[src/rtl/sound_pkg.sv]
// Shared types and constants for the sound sequencer.
// Holds the channel count, register offsets, reset values and scanner states.
package sound_pkg;

    localparam int NUM_CH = 4;

    localparam logic [1:0] REG_PERIOD   = 2'd0;
    localparam logic [1:0] REG_VOLUME   = 2'd1;
    localparam logic [1:0] REG_WIDTH    = 2'd2;
    localparam logic [1:0] REG_DURATION = 2'd3;

    localparam logic [15:0] PERIOD_RST = 16'h377D;
    localparam logic [4:0]  VOLUME_RST = 5'd0;
    localparam logic [2:0]  WIDTH_RST  = 3'd3;

    typedef enum logic [2:0] {
        ST_IDLE,
        ST_SCAN0,
        ST_SCAN1,
        ST_SCAN2,
        ST_SCAN3
    } scan_state_t;

endpackage

[src/rtl/sound_tick_prescaler.sv]
// Free-running prescaler producing the sequencer tick.
// Ports: clk, reset (sync, active-high), tick (one-cycle pulse every TICK_DIV clocks).
module sound_tick_prescaler #(
    parameter int TICK_DIV = 800
) (
    input  logic clk,
    input  logic reset,
    output logic tick
);

    logic [15:0] cnt;

    assign tick = (cnt == 16'(TICK_DIV - 1));

    always_ff @(posedge clk) begin
        if (reset)
            cnt <= '0;
        else if (tick)
            cnt <= '0;
        else
            cnt <= cnt + 16'd1;
    end

endmodule

[src/rtl/sound_sequencer.sv]
// CPU-facing register file and note sequencer for the 4-channel sound generator.
// Ports: clk, reset (sync, active-high); wr_en/addr/wr_data register writes;
// done_clr sticky clears; period_out/volume_out/width_out packed per channel;
// done sticky expiry flags; busy high during a tick scan.
// Build option: SOUND_ENVELOPE_EN enables per-channel volume decay.
module sound_sequencer
    import sound_pkg::*;
#(
    parameter int TICK_DIV = 800
) (
    input  logic        clk,
    input  logic        reset,
    input  logic        wr_en,
    input  logic [3:0]  addr,
    input  logic [15:0] wr_data,
    input  logic [3:0]  done_clr,
    output logic [63:0] period_out,
    output logic [19:0] volume_out,
    output logic [11:0] width_out,
    output logic [3:0]  done,
    output logic        busy
);

    logic [15:0] period_q [NUM_CH];
    logic [4:0]  vol_q    [NUM_CH];
    logic [2:0]  width_q  [NUM_CH];
    logic [15:0] dur_q    [NUM_CH];
    logic [4:0]  rate_q   [NUM_CH];
    logic [4:0]  dcnt_q   [NUM_CH];
    logic [3:0]  done_q;

    scan_state_t state;
    logic        busy_q;
    logic        tick;

    sound_tick_prescaler #(
        .TICK_DIV(TICK_DIV)
    ) u_presc (
        .clk  (clk),
        .reset(reset),
        .tick (tick)
    );

    always_ff @(posedge clk) begin
        if (reset) begin
            state  <= ST_IDLE;
            busy_q <= 1'b0;
        end else begin
            unique case (state)
                ST_IDLE: begin
                    if (tick) begin
                        state  <= ST_SCAN0;
                        busy_q <= 1'b1;
                    end
                end
                ST_SCAN0: state <= ST_SCAN1;
                ST_SCAN1: state <= ST_SCAN2;
                ST_SCAN2: state <= ST_SCAN3;
                ST_SCAN3: begin
                    state  <= ST_IDLE;
                    busy_q <= 1'b0;
                end
                default: begin
                    state  <= ST_IDLE;
                    busy_q <= 1'b0;
                end
            endcase
        end
    end

    logic       scan_act;
    logic [1:0] scan_ch;

    always_comb begin
        scan_act = 1'b1;
        scan_ch  = 2'd0;
        unique case (state)
            ST_SCAN0: scan_ch = 2'd0;
            ST_SCAN1: scan_ch = 2'd1;
            ST_SCAN2: scan_ch = 2'd2;
            ST_SCAN3: scan_ch = 2'd3;
            default:  scan_act = 1'b0;
        endcase
    end

    // Single shared datapath: operands are muxed from the channel
    // currently being scanned and written back to that channel only.
    logic [15:0] dur_sel, dur_nx;
    logic [4:0]  vol_sel, vol_nx;
    logic [4:0]  rate_sel;
    logic [4:0]  dcnt_sel, dcnt_nx;
    logic        expire;

    assign dur_sel  = dur_q[scan_ch];
    assign vol_sel  = vol_q[scan_ch];
    assign rate_sel = rate_q[scan_ch];
    assign dcnt_sel = dcnt_q[scan_ch];

    always_comb begin
        dur_nx  = dur_sel;
        vol_nx  = vol_sel;
        dcnt_nx = dcnt_sel;
        expire  = 1'b0;
        // Decay counter runs regardless; it only touches volume when
        // the envelope is built in.
        if (rate_sel != 5'd0) begin
            if (dcnt_sel <= 5'd1) begin
                dcnt_nx = rate_sel;
`ifdef SOUND_ENVELOPE_EN
                if (vol_sel != 5'd0)
                    vol_nx = vol_sel - 5'd1;
`endif
            end else begin
                dcnt_nx = dcnt_sel - 5'd1;
            end
        end
        if (dur_sel == 16'd1) begin
            dur_nx = 16'd0;
            vol_nx = 5'd0;
            expire = 1'b1;
        end else if (dur_sel != 16'd0) begin
            dur_nx = dur_sel - 16'd1;
        end
    end

    logic [1:0] wr_ch;
    logic [3:0] set_mask;
    logic [3:0] done_d;

    assign wr_ch = addr[3:2];

    always_comb begin
        set_mask = '0;
        if (scan_act && expire)
            set_mask = 4'b0001 << scan_ch;
        done_d = (done_q & ~done_clr) | set_mask;
        if (wr_en && addr[1:0] == REG_DURATION)
            done_d[wr_ch] = 1'b0;
    end

    // Scan results land first; a write to the same channel then
    // overrides only the register it addresses.
    always_ff @(posedge clk) begin
        if (reset) begin
            for (int i = 0; i < NUM_CH; i++) begin
                period_q[i] <= PERIOD_RST;
                vol_q[i]    <= VOLUME_RST;
                width_q[i]  <= WIDTH_RST;
                dur_q[i]    <= '0;
                rate_q[i]   <= '0;
                dcnt_q[i]   <= '0;
            end
            done_q <= '0;
        end else begin
            if (scan_act) begin
                dur_q[scan_ch]  <= dur_nx;
                vol_q[scan_ch]  <= vol_nx;
                dcnt_q[scan_ch] <= dcnt_nx;
            end
            if (wr_en) begin
                unique case (addr[1:0])
                    REG_PERIOD: period_q[wr_ch] <= wr_data;
                    REG_VOLUME: begin
                        vol_q[wr_ch]  <= wr_data[4:0];
                        rate_q[wr_ch] <= wr_data[12:8];
                        dcnt_q[wr_ch] <= wr_data[12:8];
                    end
                    REG_WIDTH:    width_q[wr_ch] <= wr_data[2:0];
                    REG_DURATION: dur_q[wr_ch]   <= wr_data;
                    default: ;
                endcase
            end
            done_q <= done_d;
        end
    end

    for (genvar g = 0; g < NUM_CH; g++) begin : g_out
        assign period_out[16*g +: 16] = period_q[g];
        assign volume_out[5*g +: 5]   = vol_q[g];
        assign width_out[3*g +: 3]    = width_q[g];
    end

    assign done = done_q;
    assign busy = busy_q;

endmodule

[config.mk]
export PLATFORM = asap7
export DESIGN_NAME = sound_sequencer
export DESIGN_NICKNAME = d
export VERILOG_FILES = /design/src/rtl/sound_pkg.sv /design/src/rtl/sound_tick_prescaler.sv /design/src/rtl/sound_sequencer.sv
export SDC_FILE = /design/constraint.sdc
export NUM_CORES = 1
export LEC_CHECK = 0
export CORE_ASPECT_RATIO = 1.75
export CORE_UTILIZATION = 50
export CORNER = BC
export CTS_CLUSTER_DIAMETER = 15
export DETAILED_ROUTE_END_ITERATION = 12
export DONT_BUFFER_PORTS = 1
export GPL_ROUTABILITY_DRIVEN = 0
export GPL_TIMING_DRIVEN = 0
export PLACE_DENSITY = 0.68
export SLEW_MARGIN = 30
export SYNTH_ARGS = -nofsm -noshare
export SYNTH_HDL_FRONTEND = slang
export SYNTH_HIERARCHICAL = 1
export SYNTH_MINIMUM_KEEP_SIZE = 0
export SYNTH_SLANG_ARGS = --single-unit
[constraint.sdc]
# times in ps, capacitances in fF
create_clock -name clk -period 690 [get_ports clk]
set_clock_uncertainty 15 [all_clocks]
set_input_delay 34.5 -clock clk [delete_from_list [all_inputs] [get_ports clk]]
set_output_delay 34.5 -clock clk [all_outputs]
set_load 0.5 [all_outputs]
; After elaboration in Yosys (flattened, before gate mapping)
; Memory sizes are Yosys's and may differ from the RTL's.
; Cells that the tools add are included.
[totals]
wordCells = 100
n_memories = 4
ram_bits = 160
register_bits = 24
inputBits = 27
out_inout_bits = 101
[mem_list]
columns = memory, words, word_bits, read_ports, rd_clocked_by_memory_dff, wr, line_no
row1 = dur_q, 4, 16, 1, 0, 4, sound_sequencer.sv:27  ; logic [15:0] dur_q [NUM_CH];
row2 = period_q, 4, 16, 4, 0, 4, sound_sequencer.sv:24  ; logic [15:0] period_q [NUM_CH];
row3 = vol_q, 4, 5, 4, 0, 4, sound_sequencer.sv:25  ; logic [4:0] vol_q [NUM_CH];
row4 = width_q, 4, 3, 4, 0, 4, sound_sequencer.sv:26  ; logic [2:0] width_q [NUM_CH];
[op_classes]
shift = 1
reduce_logical = 17
n_addsub = 2
magnitude_cmp = 2
n_eq_ne = 11
n_mux = 53
n_bitwise = 6
[ops]
columns = operator, count
row1 = $mux W16, 5
row2 = $reduce_or A16 Y1, 3
row3 = $mux W1, 31
row4 = $add A16 B1 Y16 const B, 1
row5 = $eq A16 B1 Y1 const B, 1
row6 = $eq A16 B10 Y1 const B, 1
row7 = $reduce_bool A16 Y1, 1
row8 = $sub A16 B1 Y16 const B, 1
row9 = $mux W5, 3
row10 = $mux W2, 6
row11 = $pmux W3 S4, 1
row12 = $reduce_or A5 Y1, 2
row13 = $and A4 B4 Y4, 2
row14 = $mux W4, 2
row15 = $not A4 Y4, 2
row16 = $eq A3 B2 Y1 const B, 2
row17 = $mux W3, 2
row18 = $pmux W2 S3, 1
row19 = $reduce_or A3 Y1, 2
row20 = $eq A2 B2 Y1 const B, 2
row21 = $or A4 B4 Y4, 1
row22 = $reduce_and A2 Y1, 2
row23 = $reduce_or A4 Y1, 1
row24 = $shl A1 B2 Y4 const A, 1
row25 = other kinds (14), 16

; Depth between registers and ports, before layout
; Gate-level depths: netlist (run 1).
; An unclocked memory read counts as a cell.
[depth]
word_depth = 10
mapped_depth = 12
ltp_nobuf = 8

; Modules after synthesis
; Netlist (run 1), hierarchy kept.
[modules_own_cells]
columns = mod, area_each_um2, n_inst, cells_per_inst, seq_area_each_um2
row1 = sound_sequencer, 124.047, 1, 984, 48.989
row2 = sound_tick_prescaler, 11.022, 1, 78, 4.666

; Worst setup path after synthesis (run 1)
; No wires, ideal clock.
[synth_path]
path_type = reg-to-reg
start = register state[1]
end = memory dur_q[2][8]
path_buffers = 3
t_arrival_ps = 273.4
setup_slack_ps = 391.5
setup_time_ps = 10.1
path_stages_with_launch = 12
t_required_ps = 664.9
synth_period_minus_slack_ps = 298.5
path_cell_list = DFFHQNx1 -> INVx1 -> BUFx3 -> AND3x1 -> BUFx4f -> AOI221x1 -> AOI22x1 -> BUFx3 -> AND3x1 -> XNOR2x2 -> AO21x1 -> OA211x2
[synth_rtl]
columns = item, line_no
row1 = start: declaration, sound_sequencer.sv:32  ; scan_state_t state;
row2 = start signal: assignment, sound_sequencer.sv:46  ; state <= ST_IDLE;
row3 = start signal: assignment, sound_sequencer.sv:52  ; state <= ST_SCAN0;
row4 = start signal: assignment, sound_sequencer.sv:56  ; ST_SCAN0: state <= ST_SCAN1;
row5 = end: declaration, sound_sequencer.sv:27

==> summary.txt, run 1 <==
STA
  – FMAX: 2.886 GHz
  – Relative slew slack: 0.7514
  – Smallest setup slack after layout: roughly 340 ps
  – Worst-margin pin slew: slightly below 80 ps
  – Total negative setup slack: 0 ps
  – Final number of max-transition violations: 0
  – Total setup violations reported at the end of the flow: 0
  – Fin crit period: about 350 ps
  – Crit share post-route: 0.5021
  – Number of hold violations in the final report: 0
  – RSZ-0062 raised after global routing: no

Layout
  – Area occupied by registers: approximately 54 µm²
  – Area growth, synth to finish: 13.71%
  – Fillers: 1447
  – Combined area of the multi-input logic cells: 68.31 µm²
  – Share of cells above drive strength 1: 0.3370
  – Net total in the final layout: between 1000 and 1500
  – ANT cells: 0

Placed design
  – Count of input and output buffers: 0
  – Worst setup timing slack at the placement stage: about 350 ps
  – HPWL after detailed placement: between 2000 and 3000 µm

Routing
  – Number of remaining DRC errors: 0
  – Vias: roughly 11000
  – Via-per-instance ratio: about 8
  – Average wire length per cell after detail routing: between 2 and 3 µm
  – Number of antenna-violating nets in the routed design: 0
  – Length of the first detailed-routing pass in iterations: 4
  – Iteration-0 DRC count of the detailed router: roughly 220
  – Total Routed Length: roughly 3800 µm

Floorplanning
  – Initial cell density of the core: 0.5057
  – Number of placed I/O pins: approximately 130
  – Horizontal extent of the die: 14.42 µm
  – FP Rows: 80
  – Overall die area: 342.5 µm²
  – Placeable core region: ~270 µm²
  – Die outline height: roughly 24 µm

Synthesis
  – Total of flip-flops plus latches after synthesis: between 150 and 200
  – Synthesis Warnings: 33
  – Post-synth cell types: 47
  – Net count of the mapped netlist: around 1100
  – Sequential-to-total area share from yosys stat: 0.3972
  – Fraction of registers with async set or reset after synthesis: 0
  – Top_reg_cell synth: DFFHQNx1_ASAP7_75t_R
  – Synthesized area per cell: 0.1272 µm²
  – Post-synth design cell area: between 100 and 150 µm²
  – Cell count after synthesis: 1062

Power and ir drop
  – Portion of total power attributed to the clock network: 0.471
  – Internal power contribution: roughly 0.74 mW
  – Reported net switching power: around 0.24 mW
  – IR drop worst, VDD: around 2600 µV
  – Pwr dens: around 6400 mW/mm²
  – Sequential share of power: 0.433
  – Net switching share of the total power: 0.2426
  – Combinational power share: 0.096
  – Leakage Power: approximately 100 nW

Global route
  – Aggregate global routing overflow: 0
  – Largest net degree at the start of global routing: 17
  – Fraction of M3 tracks used by global routing: 0.3225
  – Grt M4 use: 0.03181
  – Peak-usage layer in the global routing report: M3
  – First-pass GRT wire length: around 5600 µm
  – GR Layer Usage M2: 0.2490
  – Global Route Usage Sum: 0.1342
  – Vias in the first global route: 9634

Setup path
  – Startpoint kind of the worst setup timing path: register
  – Reg2reg setup slack: 344 ps
  – Setup Crit Path Kind: reg -> reg
  – Delay of the slowest cell on the worst path: approximately 42 ps
  – R2R Path End: dur_q[0][7]$_DFFE_PP_
  – Cell with the largest stage delay on the worst path: DFFHQNx1_ASAP7_75t_R
  – List of cells traversed by the critical path: INVx1 > BUFx3 > AND3x1 > BUFx4f > AOI221x1 > AOI22x1 > AND4x2 > BUFx6f > AOI221x1 > OA211x2 > AO21x2
  – Number of cells on the worst reg-to-reg path: 11
  – CP Max Fanout: 10
  – Cell seen most often among critical-path stages: AOI221x1_ASAP7_75t_R
  – Worst endpoint data arrival time: 385 ps
  – Setup crit end kind: register
  – Launch instance of the worst register-to-register path: state[1]$_SDFFE_PP0P_
  – Dominant delay contributor by cell family on the critical path: compound AO/OA/AOI/OAI gates
  – Required @ worst endpoint: roughly 730 ps
  – Buffer and inverter count on the worst path: 4

Clock tree
  – Cell chosen for the clock root: BUFx8_ASAP7_75t_R
  – Number of buffers on the longest clock path: 2
  – CTS H-Tree Depth: 4
  – Clock latency on the worst-skew pair: 66 ps
  – TritonCTS Buffers: 17
  – Total clock sinks: 184
  – Clock tree from TritonCTS: done
  – Reg clk slew, reported paths: about 11 ps

Flow run
  – Count of maximum capacitance violations: 0

Hold path
  – Cells on Worst Hold Path: 5
  – Hold-critical path endpoint: u_presc/cnt[6]$_SDFF_PP0_
  – Class of the most critical hold timing path: in -> reg
  – Beginning of the worst hold path: reset

Run status
  – Run status: complete, no violations
-- power by group through the flow --
stage / clock network (mW) / logic (mW) / registers, mW
floorplan: 0 / 0.0690 / 0.434
global placement: 0 / 0.0799 / 0.435
detailed placement: 0 / 0.0802 / 0.435
CTS: 0.462 / 0.0932 / 0.423
global route: 0.473 / 0.0973 / 0.423
finish: 0.460 / 0.0943 / 0.423
-- cell usage in the layout (no fill, tap or decap), types with 6 or more instances in the layout --
cell type and n:
AND2x2_ASAP7_75t_R 43, BUFx16f_ASAP7_75t_R 16, AO21x1_ASAP7_75t_R 72, AO32x1_ASAP7_75t_R 35
AND4x1_ASAP7_75t_R 25, AO31x2_ASAP7_75t_R 9, DFFHQNx1_ASAP7_75t_R 184, INVx1_ASAP7_75t_R 151
OAI21x1_ASAP7_75t_R 7, OR4x2_ASAP7_75t_R 8, NOR2x1_ASAP7_75t_R 20, OR3x1_ASAP7_75t_R 60
BUFx2_ASAP7_75t_R 143, NAND2x1_ASAP7_75t_R 61, AOI22x1_ASAP7_75t_R 10, AND3x1_ASAP7_75t_R 84
BUFx3_ASAP7_75t_R 13, OA211x2_ASAP7_75t_R 17, AO221x1_ASAP7_75t_R 17, AOI21x1_ASAP7_75t_R 21
XNOR2x2_ASAP7_75t_R 6, OA21x2_ASAP7_75t_R 84, BUFx6f_ASAP7_75t_R 7
-- synth_stat cells (17+ instances only) --
| master | instances | share of area |
|---|---|---|
| AND3x1_ASAP7_75t_R | 84 | 0.054 |
| OR3x1_ASAP7_75t_R | 60 | 0.039 |
| NOR2x1_ASAP7_75t_R | 20 | 0.013 |
| AO221x1_ASAP7_75t_R | 17 | 0.018 |
| AO32x1_ASAP7_75t_R | 35 | 0.030 |
| AO21x1_ASAP7_75t_R | 72 | 0.047 |
| OA21x2_ASAP7_75t_R | 84 | 0.063 |
| DFFHQNx1_ASAP7_75t_R | 184 | 0.40 |
| BUFx2_ASAP7_75t_R | 57 | 0.031 |
| NAND2x1_ASAP7_75t_R | 61 | 0.040 |
| AND4x1_ASAP7_75t_R | 25 | 0.019 |
| AOI21x1_ASAP7_75t_R | 21 | 0.018 |
| INVx1_ASAP7_75t_R | 151 | 0.049 |
| AND2x2_ASAP7_75t_R | 43 | 0.028 |
| OA211x2_ASAP7_75t_R | 17 | 0.015 |
-- routing by layer --
metal  vias up  wire length [µm]
M5           0               147
M6           0                 0
M2        5821              1153
M1        3905                 -
M4         130               379
M7           -                 0
M3         792              2139
-- cell families after synthesis --
kind of cell,count (synthesis),synth area share
buffers and inverters,230,0.09704
AOI/OAI and AO/OA,299,0.2585
DFF,184,0.3972
and+or+nand+nor,337,0.2328
xor gates and xnor gates,12,0.01436
-- timing repair --
item,CTS,global route
gates resized for setup,0,0
endpoints found under the hold margin,171,1
hold buffers,83,1
setup buffers,0,0
-- sequential cells by signal, indices dropped and copies added, names as in the netlist --
| name | cells |
|---|---|
| dur_q | 64 |
| period_q | 64 |
| vol_q | 20 |
| u_presc/cnt | 16 |
| width_q | 12 |
| done | 4 |
| state | 3 |
| busy | 1 |
-- tightest hold or removal path: stages --
cell and delay [ps]:
BUFx2_ASAP7_75t_R 10, BUFx2_ASAP7_75t_R 12, BUFx2_ASAP7_75t_R 13, AOI21x1_ASAP7_75t_R 10
AND3x1_ASAP7_75t_R 13
-- how the worst max path moves through the flow --
stage	start	to	slack, ps	cells past startpoint
after floorplan	state[1]$_SDFFE_PP0P_	dur_q[2][8]$_DFFE_PP_	392	11
after global placement	state[2]$_SDFFE_PP0P_	dur_q[2][8]$_DFFE_PP_	353	11
after detailed placement	state[1]$_SDFFE_PP0P_	dur_q[2][8]$_DFFE_PP_	353	11
after CTS	state[2]$_SDFFE_PP0P_	done[2]$_SDFF_PP0_	349	13
after global routing	state[1]$_SDFFE_PP0P_	done[2]$_SDFF_PP0_	337	13
final	state[1]$_SDFFE_PP0P_	dur_q[0][7]$_DFFE_PP_	344	11
-- per-stage QoR --
stage | utilization | power, mW | hold WS [ps] | cells | instance area, µm²
3_3_place_gp | 0.5231 | 0.5147 | 20.80 | 1222 | 139.7
3_5_place_dp | 0.5231 | 0.5151 | 21.32 | 1222 | 139.7
5_1_grt | 0.5750 | 0.9932 | 0.04459 | 1335 | 153.6
2_1_floorplan | - | 0.5031 | 19.83 | 1062 | 135.1
6_report | 0.5750 | 0.9777 | 0.5779 | 1335 | 153.6
4_1_cts | 0.5747 | 0.9780 | 0.04394 | 1334 | 153.5
-- final cells by class --
class	count	share of cell area
Inverter	152	0.04348
Tap cell	160	0.03038
Clock inverter	6	0.006835
Timing Repair Buffer	84	0.03987
Multi-Input combinational cell	648	0.4447
Sequential cell	184	0.3493
Clock buffer	23	0.04348
Buffer	78	0.04186
(Power assumes the default switching activity.)
==> run 2, diff against run 1 <==
==> constraint.sdc (replaced) <==
# times in ps, capacitances in fF
create_clock -name clk -period 320 [get_ports clk]
set_clock_uncertainty 15 [all_clocks]
set_input_delay 16 -clock clk [delete_from_list [all_inputs] [get_ports clk]]
set_output_delay 16 -clock clk [all_outputs]
set_load 0.5 [all_outputs]
==> run 2 against run 1 <==
Effect of this change: clock power is 120% higher; critical path depth is 1 higher; critical endpoint is now dur_q[2][8]$_DFFE_PP_; clock-buffer cell count stayed put; via count is 3.9% higher; combinational power is 140% higher.
==> summary.txt, run 2 (same netlist as run 1, synthesis figures left out) <==
Layout
  – Net total in the final layout: 1286 (+7.9%)
  – Top flop regs: dur_q x64, period_q x64, vol_q x20
  – Most frequent standard cell in the layout excluding fill and tap cells: BUFx2_ASAP7_75t_R
  – ANT cells: 0 (unchanged)
  – Top library cells by usage in the layout, fill and taps aside: BUFx2_ASAP7_75t_R, DFFHQNx1_ASAP7_75t_R, INVx1_ASAP7_75t_R
  – Area growth, synth to finish: 20.37%
  – Share of cells above drive strength 1: 0.3932 (+0.05620)

STA
  – Final number of max-transition violations: 0 (unchanged)
  – Total setup violations reported at the end of the flow: 0 (unchanged)
  – Worst-margin pin slew: 77.39 ps (-2.178 ps)
  – RSZ-0062 raised after global routing: yes
  – Number of hold violations in the final report: 0 (unchanged)
  – Fin crit period: 318.7 ps (-27.77 ps)
  – FMAX: 3.138 GHz (+8.7%)
  – Relative slew slack: 0.7582 (+0.006806)
  – Crit share post-route: 0.9959 (+0.4938)
  – Total negative setup slack: 0 ps (unchanged)

Hold path
  – Class of the most critical hold timing path: in -> reg
  – Beginning of the worst hold path: wr_data[15]

Global route
  – Global Route Usage Sum: 0.1375 (+0.003320)
  – Vias in the first global route: 10085 (+4.7%)
  – Aggregate global routing overflow: 0 (unchanged)
  – Largest net degree at the start of global routing: 17 (unchanged)
  – First-pass GRT wire length: 5728 µm (+2.9%)

Floorplanning
  – Initial cell density of the core: 0.5057 (unchanged)
  – Die outline height: 23.74 µm (unchanged)
  – Horizontal extent of the die: 14.42 µm (unchanged)
  – Overall die area: 342.5 µm² (unchanged)
  – Placeable core region: 267.1 µm² (unchanged)
  – FP Rows: 80 (unchanged)
  – Number of placed I/O pins: 128 (unchanged)

Setup path
  – Launch instance of the worst register-to-register path: state[1]$_SDFFE_PP0P_
  – Worst endpoint data arrival time: 359 ps (-26 ps)
  – Cell with the largest stage delay on the worst path: DFFHQNx1_ASAP7_75t_R
  – Required @ worst endpoint: 361 ps (-368 ps)
  – Delay of the slowest cell on the worst path: 42 ps (about the same)
  – Setup Crit Path Kind: reg -> reg
  – Worst setup path start: state[1]$_SDFFE_PP0P_
  – Reg2reg setup slack: 1 ps (-342 ps)
  – Endpoint of the most critical setup path: dur_q[2][8]$_DFFE_PP_
  – Startpoint kind of the worst setup timing path: register
  – List of cells traversed by the critical path: BUFx3 > INVx2 > BUFx6f > AND3x4 > BUFx6f > AOI221x1 > AOI22x1 > BUFx4f > AND3x2 > XNOR2x2 > AO21x1 > OA211x2
  – Setup crit end kind: register
  – R2R Path End: dur_q[2][8]$_DFFE_PP_
  – CP Max Fanout: 10 (unchanged)
  – Number of cells on the worst reg-to-reg path: 12 (+1)
  – Cell seen most often among critical-path stages: BUFx6f_ASAP7_75t_R

Routing
  – M4 routed wirelength: 400 µm (+5.5%)
  – Iteration-0 DRC count of the detailed router: 270 (+23%)
  – Number of antenna-violating nets in the routed design: 0 (unchanged)
  – Routed M3 length: 2156 µm (+0.79%)
  – Via-per-instance ratio: 7.744 (-2.9%)
  – Number of remaining DRC errors: 0 (unchanged)
  – Wl on M2: 1172 µm (+1.6%)
  – Vias: 11066 (+3.9%)
  – Length of the first detailed-routing pass in iterations: 4 (unchanged)
  – Total Routed Length: 3915 µm (+2.5%)
  – Average wire length per cell after detail routing: 2.740 µm (-4.2%)

Flow run
  – Count of maximum capacitance violations: 0 (unchanged)

Clock tree
  – Number of buffers on the longest clock path: 2 (unchanged)
  – Clock latency on the worst-skew pair: 65 ps (-2 ps)
  – TritonCTS Buffers: 17 (unchanged)
  – CTS H-Tree Depth: 4 (unchanged)
  – Total clock sinks: 184 (unchanged)
  – Cell chosen for the clock root: BUFx8_ASAP7_75t_R
  – Reg clk slew, reported paths: 11 ps (about the same)
  – Clock tree from TritonCTS: done

Power and ir drop
  – Post-route total power: 2.128 mW (+120%)
  – Pwr dens: 13090 mW/mm² (+110%)
  – IR drop worst, VDD: 5639 µV (+120%)
  – Leakage Power: 113.7 nW (+11%)

Run status
  – Run status: complete, no violations

Placed design
  – Count of input and output buffers: 0 (unchanged)
  – HPWL after detailed placement: 2784 µm (unchanged)
-- run 2: cell count changes in the layout (fill, tap and decap cells not counted), sizes merged --
| cell | before | now |
|---|---|---|
| BUF | 185 | 279 |
-- run 2: how the worst min path moves through the flow --
| stage | to | slack, ps | depth (start not counted) |
|---|---|---|---|
| 2_1_floorplan | u_presc/cnt[3]$_SDFF_PP0_ | 5 | 2 |
| 3_3_place_gp | u_presc/cnt[4]$_SDFF_PP0_ | 6 | 2 |
| 3_5_place_dp | u_presc/cnt[3]$_SDFF_PP0_ | 7 | 2 |
| 4_1_cts | done[0]$_SDFF_PP0_ | 0.5 | 4 |
| 5_1_grt | done[0]$_SDFF_PP0_ | 2 | 4 |
| 6_report | dur_q[0][15]$_DFFE_PP_ | 3 | 5 |
-- run 2: worst max-delay path: cells and delay by family (launching register included) --
family                    cells  cell delay, ps
AOI/OAI and AO/OA             4              81
xor gates and xnor gates      1              31
buffers and inverters         5              81
DFF                           1              42
and+or+nand+nor               2              54
-- run 2: metrics by stage --
| stage | worst slack, ps | util | hold WS [ps] | instances | instance area (µm²) |
|---|---|---|---|---|---|
| 2_1_floorplan | 21.51 | - | 5.416 | 1062 | 135.1 |
| 3_3_place_gp | -17.05 | 0.5231 | 6.494 | 1222 | 139.7 |
| 3_5_place_dp | -17.19 | 0.5231 | 6.674 | 1222 | 139.7 |
| 4_1_cts | 0.4736 | 0.6006 | 0.4740 | 1411 | 160.4 |
| 5_1_grt | -1.729 | 0.6087 | 2.000 | 1429 | 162.6 |
| 6_report | 1.301 | 0.6087 | 2.645 | 1429 | 162.6 |
-- run 2: power by group --
| group | switching (mW) | leakage, nW | internal (mW) |
|---|---|---|---|
| registers | 0.0158 | 28.0 | 0.896 |
| clock network | 0.380 | 7.19 | 0.612 |
| logic | 0.122 | 78.5 | 0.103 |
| total | 0.518 | 114 | 1.61 |
-- run 2: area by class of cell --
type                            instances  area [µm²]
Fill cell                            1431       104.5
Multi-Input combinational cell        648       68.54
Sequential cell                       184       53.67
Timing Repair Buffer                  179       14.23
Buffer                                 77       7.042
Inverter                              152       6.707
Clock buffer                           23       6.678
Tap cell                              160       4.666
Clock inverter                          6       1.050
-- run 2: repair_timing --
| item | CTS | global route |
|---|---|---|
| gates cloned | 1 | 0 |
| setup endpoints to repair | 47 | 46 |
| setup buffers | 25 | 20 |
| pin swaps | 15 | 19 |
| gates resized for setup | 29 | 18 |
| hold buffers | 134 | 0 |
| endpoints found under the hold margin | 181 | 0 |
-- run 2: layer usage --
metal | vias up | global-route usage | share of wire
M1 | 4093 | - | -
M2 | 5983 | 0.2562 | 0.30
M3 | 839 | 0.3264 | 0.55
M4 | 149 | 0.03089 | 0.10
M5 | 2 | 0.04775 | 0.048
M6 | 0 | 0 | 0
M7 | - | 0 | 0
==> run 3, diff against run 2 <==
--- a/config.mk
+++ b/config.mk
@@ -5,6 +5,7 @@
 export SDC_FILE = /design/constraint.sdc
 export NUM_CORES = 1
 export LEC_CHECK = 0
+export CAP_MARGIN = 40
 export CORE_ASPECT_RATIO = 1.75
 export CORE_UTILIZATION = 50
 export CORNER = BC
@@ -12,7 +13,6 @@
 export DETAILED_ROUTE_END_ITERATION = 12
 export DONT_BUFFER_PORTS = 1
 export GPL_ROUTABILITY_DRIVEN = 0
-export GPL_TIMING_DRIVEN = 0
 export PLACE_DENSITY = 0.68
 export SLEW_MARGIN = 30
 export SYNTH_ARGS = -nofsm -noshare
==> run 3 against run 2 <==
Effect of this change: core utilization down 2.7 points; sequential share of layout area grew 1.5 points; sequential power barely moved; design area fell by 4.5%; power fell by 1.9%; first-iteration DRC count shrank 4.4%; die area unchanged.
==> summary.txt, run 3 (same netlist as run 1, synthesis figures left out) <==
Clock tree
  – Reg clk slew, reported paths: 12 ps (about the same)
  – Number of buffers on the longest clock path: 2 (unchanged)
  – Clock latency on the worst-skew pair: 62 ps (-3 ps)
  – Clock tree from TritonCTS: done
  – CTS H-Tree Depth: 4 (unchanged)
  – TritonCTS Buffers: 17 (unchanged)
  – Total clock sinks: 184 (unchanged)
  – Cell chosen for the clock root: BUFx8_ASAP7_75t_R

Placed design
  – HPWL after detailed placement: 2410 µm (-13%)
  – Worst setup timing slack at the placement stage: 1.747 ps (+18.94 ps)
  – Area of placed instances: 136.9 µm² (-2.0%)
  – Count of input and output buffers: 0 (unchanged)

Setup path
  – Setup crit end kind: register
  – Delay of the slowest cell on the worst path: 48 ps (+6 ps)
  – Endpoint of the most critical setup path: dur_q[0][14]$_DFFE_PP_
  – R2R Path End: dur_q[0][14]$_DFFE_PP_
  – CP Max Fanout: 9 (-1)
  – Setup Crit Path Kind: reg -> reg
  – List of cells traversed by the critical path: BUFx6f > BUFx3 > AND3x1 > AO31x2 > OR4x2 > AND4x1 > AND4x2 > BUFx6f > AND3x1 > OA211x2 > OA21x2
  – Required @ worst endpoint: 355 ps (-6 ps)
  – Worst endpoint data arrival time: 350 ps (-10 ps)
  – Launch instance of the worst register-to-register path: state[1]$_SDFFE_PP0P_
  – Worst setup path start: state[1]$_SDFFE_PP0P_
  – Startpoint kind of the worst setup timing path: register
  – Number of cells on the worst reg-to-reg path: 11 (-1)
  – Reg2reg setup slack: 5 ps (+4 ps)
  – Cell with the largest stage delay on the worst path: DFFHQNx1_ASAP7_75t_R

Routing
  – Vias: 10642 (-3.8%)
  – M4 routed wirelength: 366 µm (-8.5%)
  – Via-per-instance ratio: 7.912 (+2.2%)
  – Length of the first detailed-routing pass in iterations: 5 (+1)
  – Wl on M2: 1138 µm (-2.9%)
  – Total Routed Length: 3638 µm (-7.1%)
  – Iteration-0 DRC count of the detailed router: 258 (-4.4%)
  – Average wire length per cell after detail routing: 2.705 µm (-1.3%)
  – Routed M3 length: 2033 µm (-5.7%)
  – Number of antenna-violating nets in the routed design: 0 (unchanged)
  – Number of remaining DRC errors: 0 (unchanged)

Power and ir drop
  – Leakage Power: 104.5 nW (-8.1%)
  – Internal power contribution: 1.560 mW (-3.2%)
  – IR drop worst, VDD: 5040 µV (-11%)
  – Reported net switching power: 0.5287 mW (+2.1%)
  – Pwr dens: 13450 mW/mm² (+2.7%)
  – Portion of total power attributed to the clock network: 0.463 (-0.003)
  – Combinational power share: 0.100 (-0.005)
  – Net switching share of the total power: 0.2531 (+0.009955)
  – Sequential share of power: 0.437 (+0.009)

Floorplanning
  – Placeable core region: 267.1 µm² (unchanged)
  – Horizontal extent of the die: 14.42 µm (unchanged)
  – FP Rows: 80 (unchanged)
  – Overall die area: 342.5 µm² (unchanged)
  – Die outline height: 23.74 µm (unchanged)
  – Initial cell density of the core: 0.5057 (unchanged)
  – Number of placed I/O pins: 128 (unchanged)

Global route
  – Global Route Usage Sum: 0.1260 (-0.01147)
  – First-pass GRT wire length: 5334 µm (-6.9%)
  – Aggregate global routing overflow: 0 (unchanged)
  – Largest net degree at the start of global routing: 59 (+42)
  – Vias in the first global route: 9393 (-6.9%)

Hold path
  – Class of the most critical hold timing path: in -> reg
  – Beginning of the worst hold path: wr_data[9]

Layout
  – Most frequent standard cell in the layout excluding fill and tap cells: DFFHQNx1_ASAP7_75t_R
  – ANT cells: 0 (unchanged)
  – Net total in the final layout: 1201 (-6.6%)
  – Top flop regs: dur_q x64, period_q x64, vol_q x20
  – Area growth, synth to finish: 15.00%
  – Share of cells above drive strength 1: 0.3435 (-0.04976)
  – Top library cells by usage in the layout, fill and taps aside: DFFHQNx1_ASAP7_75t_R, INVx1_ASAP7_75t_R, BUFx2_ASAP7_75t_R
  – Post-route cell area: 155.3 µm² (-4.5%)

STA
  – Fin crit period: 314.7 ps (-3.978 ps)
  – Smallest setup slack after layout: 5.280 ps (+3.978 ps)
  – Total setup violations reported at the end of the flow: 0 (unchanged)
  – Crit share post-route: 0.9835 (-0.01243)
  – FMAX: 3.177 GHz (+1.3%)
  – Worst-margin pin slew: 127.2 ps (+49.82 ps)
  – RSZ-0062 raised after global routing: no
  – Total negative setup slack: 0 ps (unchanged)
  – Number of hold violations in the final report: 0 (unchanged)
  – Final number of max-transition violations: 0 (unchanged)
  – Relative slew slack: 0.6025 (-0.1557)

Flow run
  – Count of maximum capacitance violations: 0 (unchanged)

Run status
  – Run status: complete, no violations
run 3: cell types whose count changed in the layout (fill, tap and decap cells not counted), sizes merged:
cell and change:
BUF -87, CKINVDC +2, INV +1
run 3: what timing repair did:
item,in CTS,in global routing
gates resized for setup,0,4
endpoints found under the setup margin,0,20
hold buffers,125,2
setup buffers,0,4
hold endpoints to repair,181,13
run 3: worst min-delay path by stage:
stage / slack [ps] / cells past startpoint / endpoint
CTS: 0.05 / 5 / period_q[2][9]$_SDFFCE_PN1P_
global placement: 6 / 2 / dur_q[2][7]$_DFFE_PP_
detailed placement: 7 / 1 / period_q[0][5]$_SDFFCE_PN1P_
finish: 1 / 5 / period_q[2][9]$_SDFFCE_PN1P_
floorplan: 5 / 2 / u_presc/cnt[3]$_SDFF_PP0_
global route: 0.6 / 5 / u_presc/cnt[4]$_SDFF_PP0_
run 3: per-layer routing:
metal,part of all wire,vias up,GRT usage
M1,-,3924,-
M2,0.31,5846,0.2427
M3,0.56,763,0.2982
M4,0.10,105,0.03238
M5,0.027,2,0.03227
M6,0,2,0
M7,0,-,0
run 3: final cells by class:
cell class                      count  area (µm²)
Timing Repair Buffer              171       14.03
Tap cell                          160       4.666
Fill cell                        1367       111.8
Clock inverter                      9       1.808
Multi-Input combinational cell    648       68.38
Sequential cell                   184       53.65
Clock buffer                       21       6.124
Inverter                          152       6.678
run 3: worst max-delay path, delay by kind of cell, from the launching register on:
kind / cells / cell delay [ps]
buf+inv: 3 / 59
flops: 1 / 48
compound gates: 3 / 56
simple gates: 5 / 122
run 3: power groups by stage:
stage	Clock, mW	Combinational (mW)	Sequential, mW
finish	0.966	0.210	0.913
global route	0.995	0.215	0.913
CTS	0.969	0.203	0.913
detailed placement	0	0.155	0.939
global placement	0	0.154	0.939
floorplan	0	0.149	0.936
run 3: metrics by stage:
step	std cells	utilization	hold WS (ps)	total power, mW
floorplan	1062	-	5.416	1.085
finish	1345	0.5816	1.403	2.089
global placement	1181	0.5125	6.473	1.093
CTS	1336	0.5763	0.04659	2.086
global route	1345	0.5816	0.6292	2.124
detailed placement	1181	0.5125	7.214	1.094
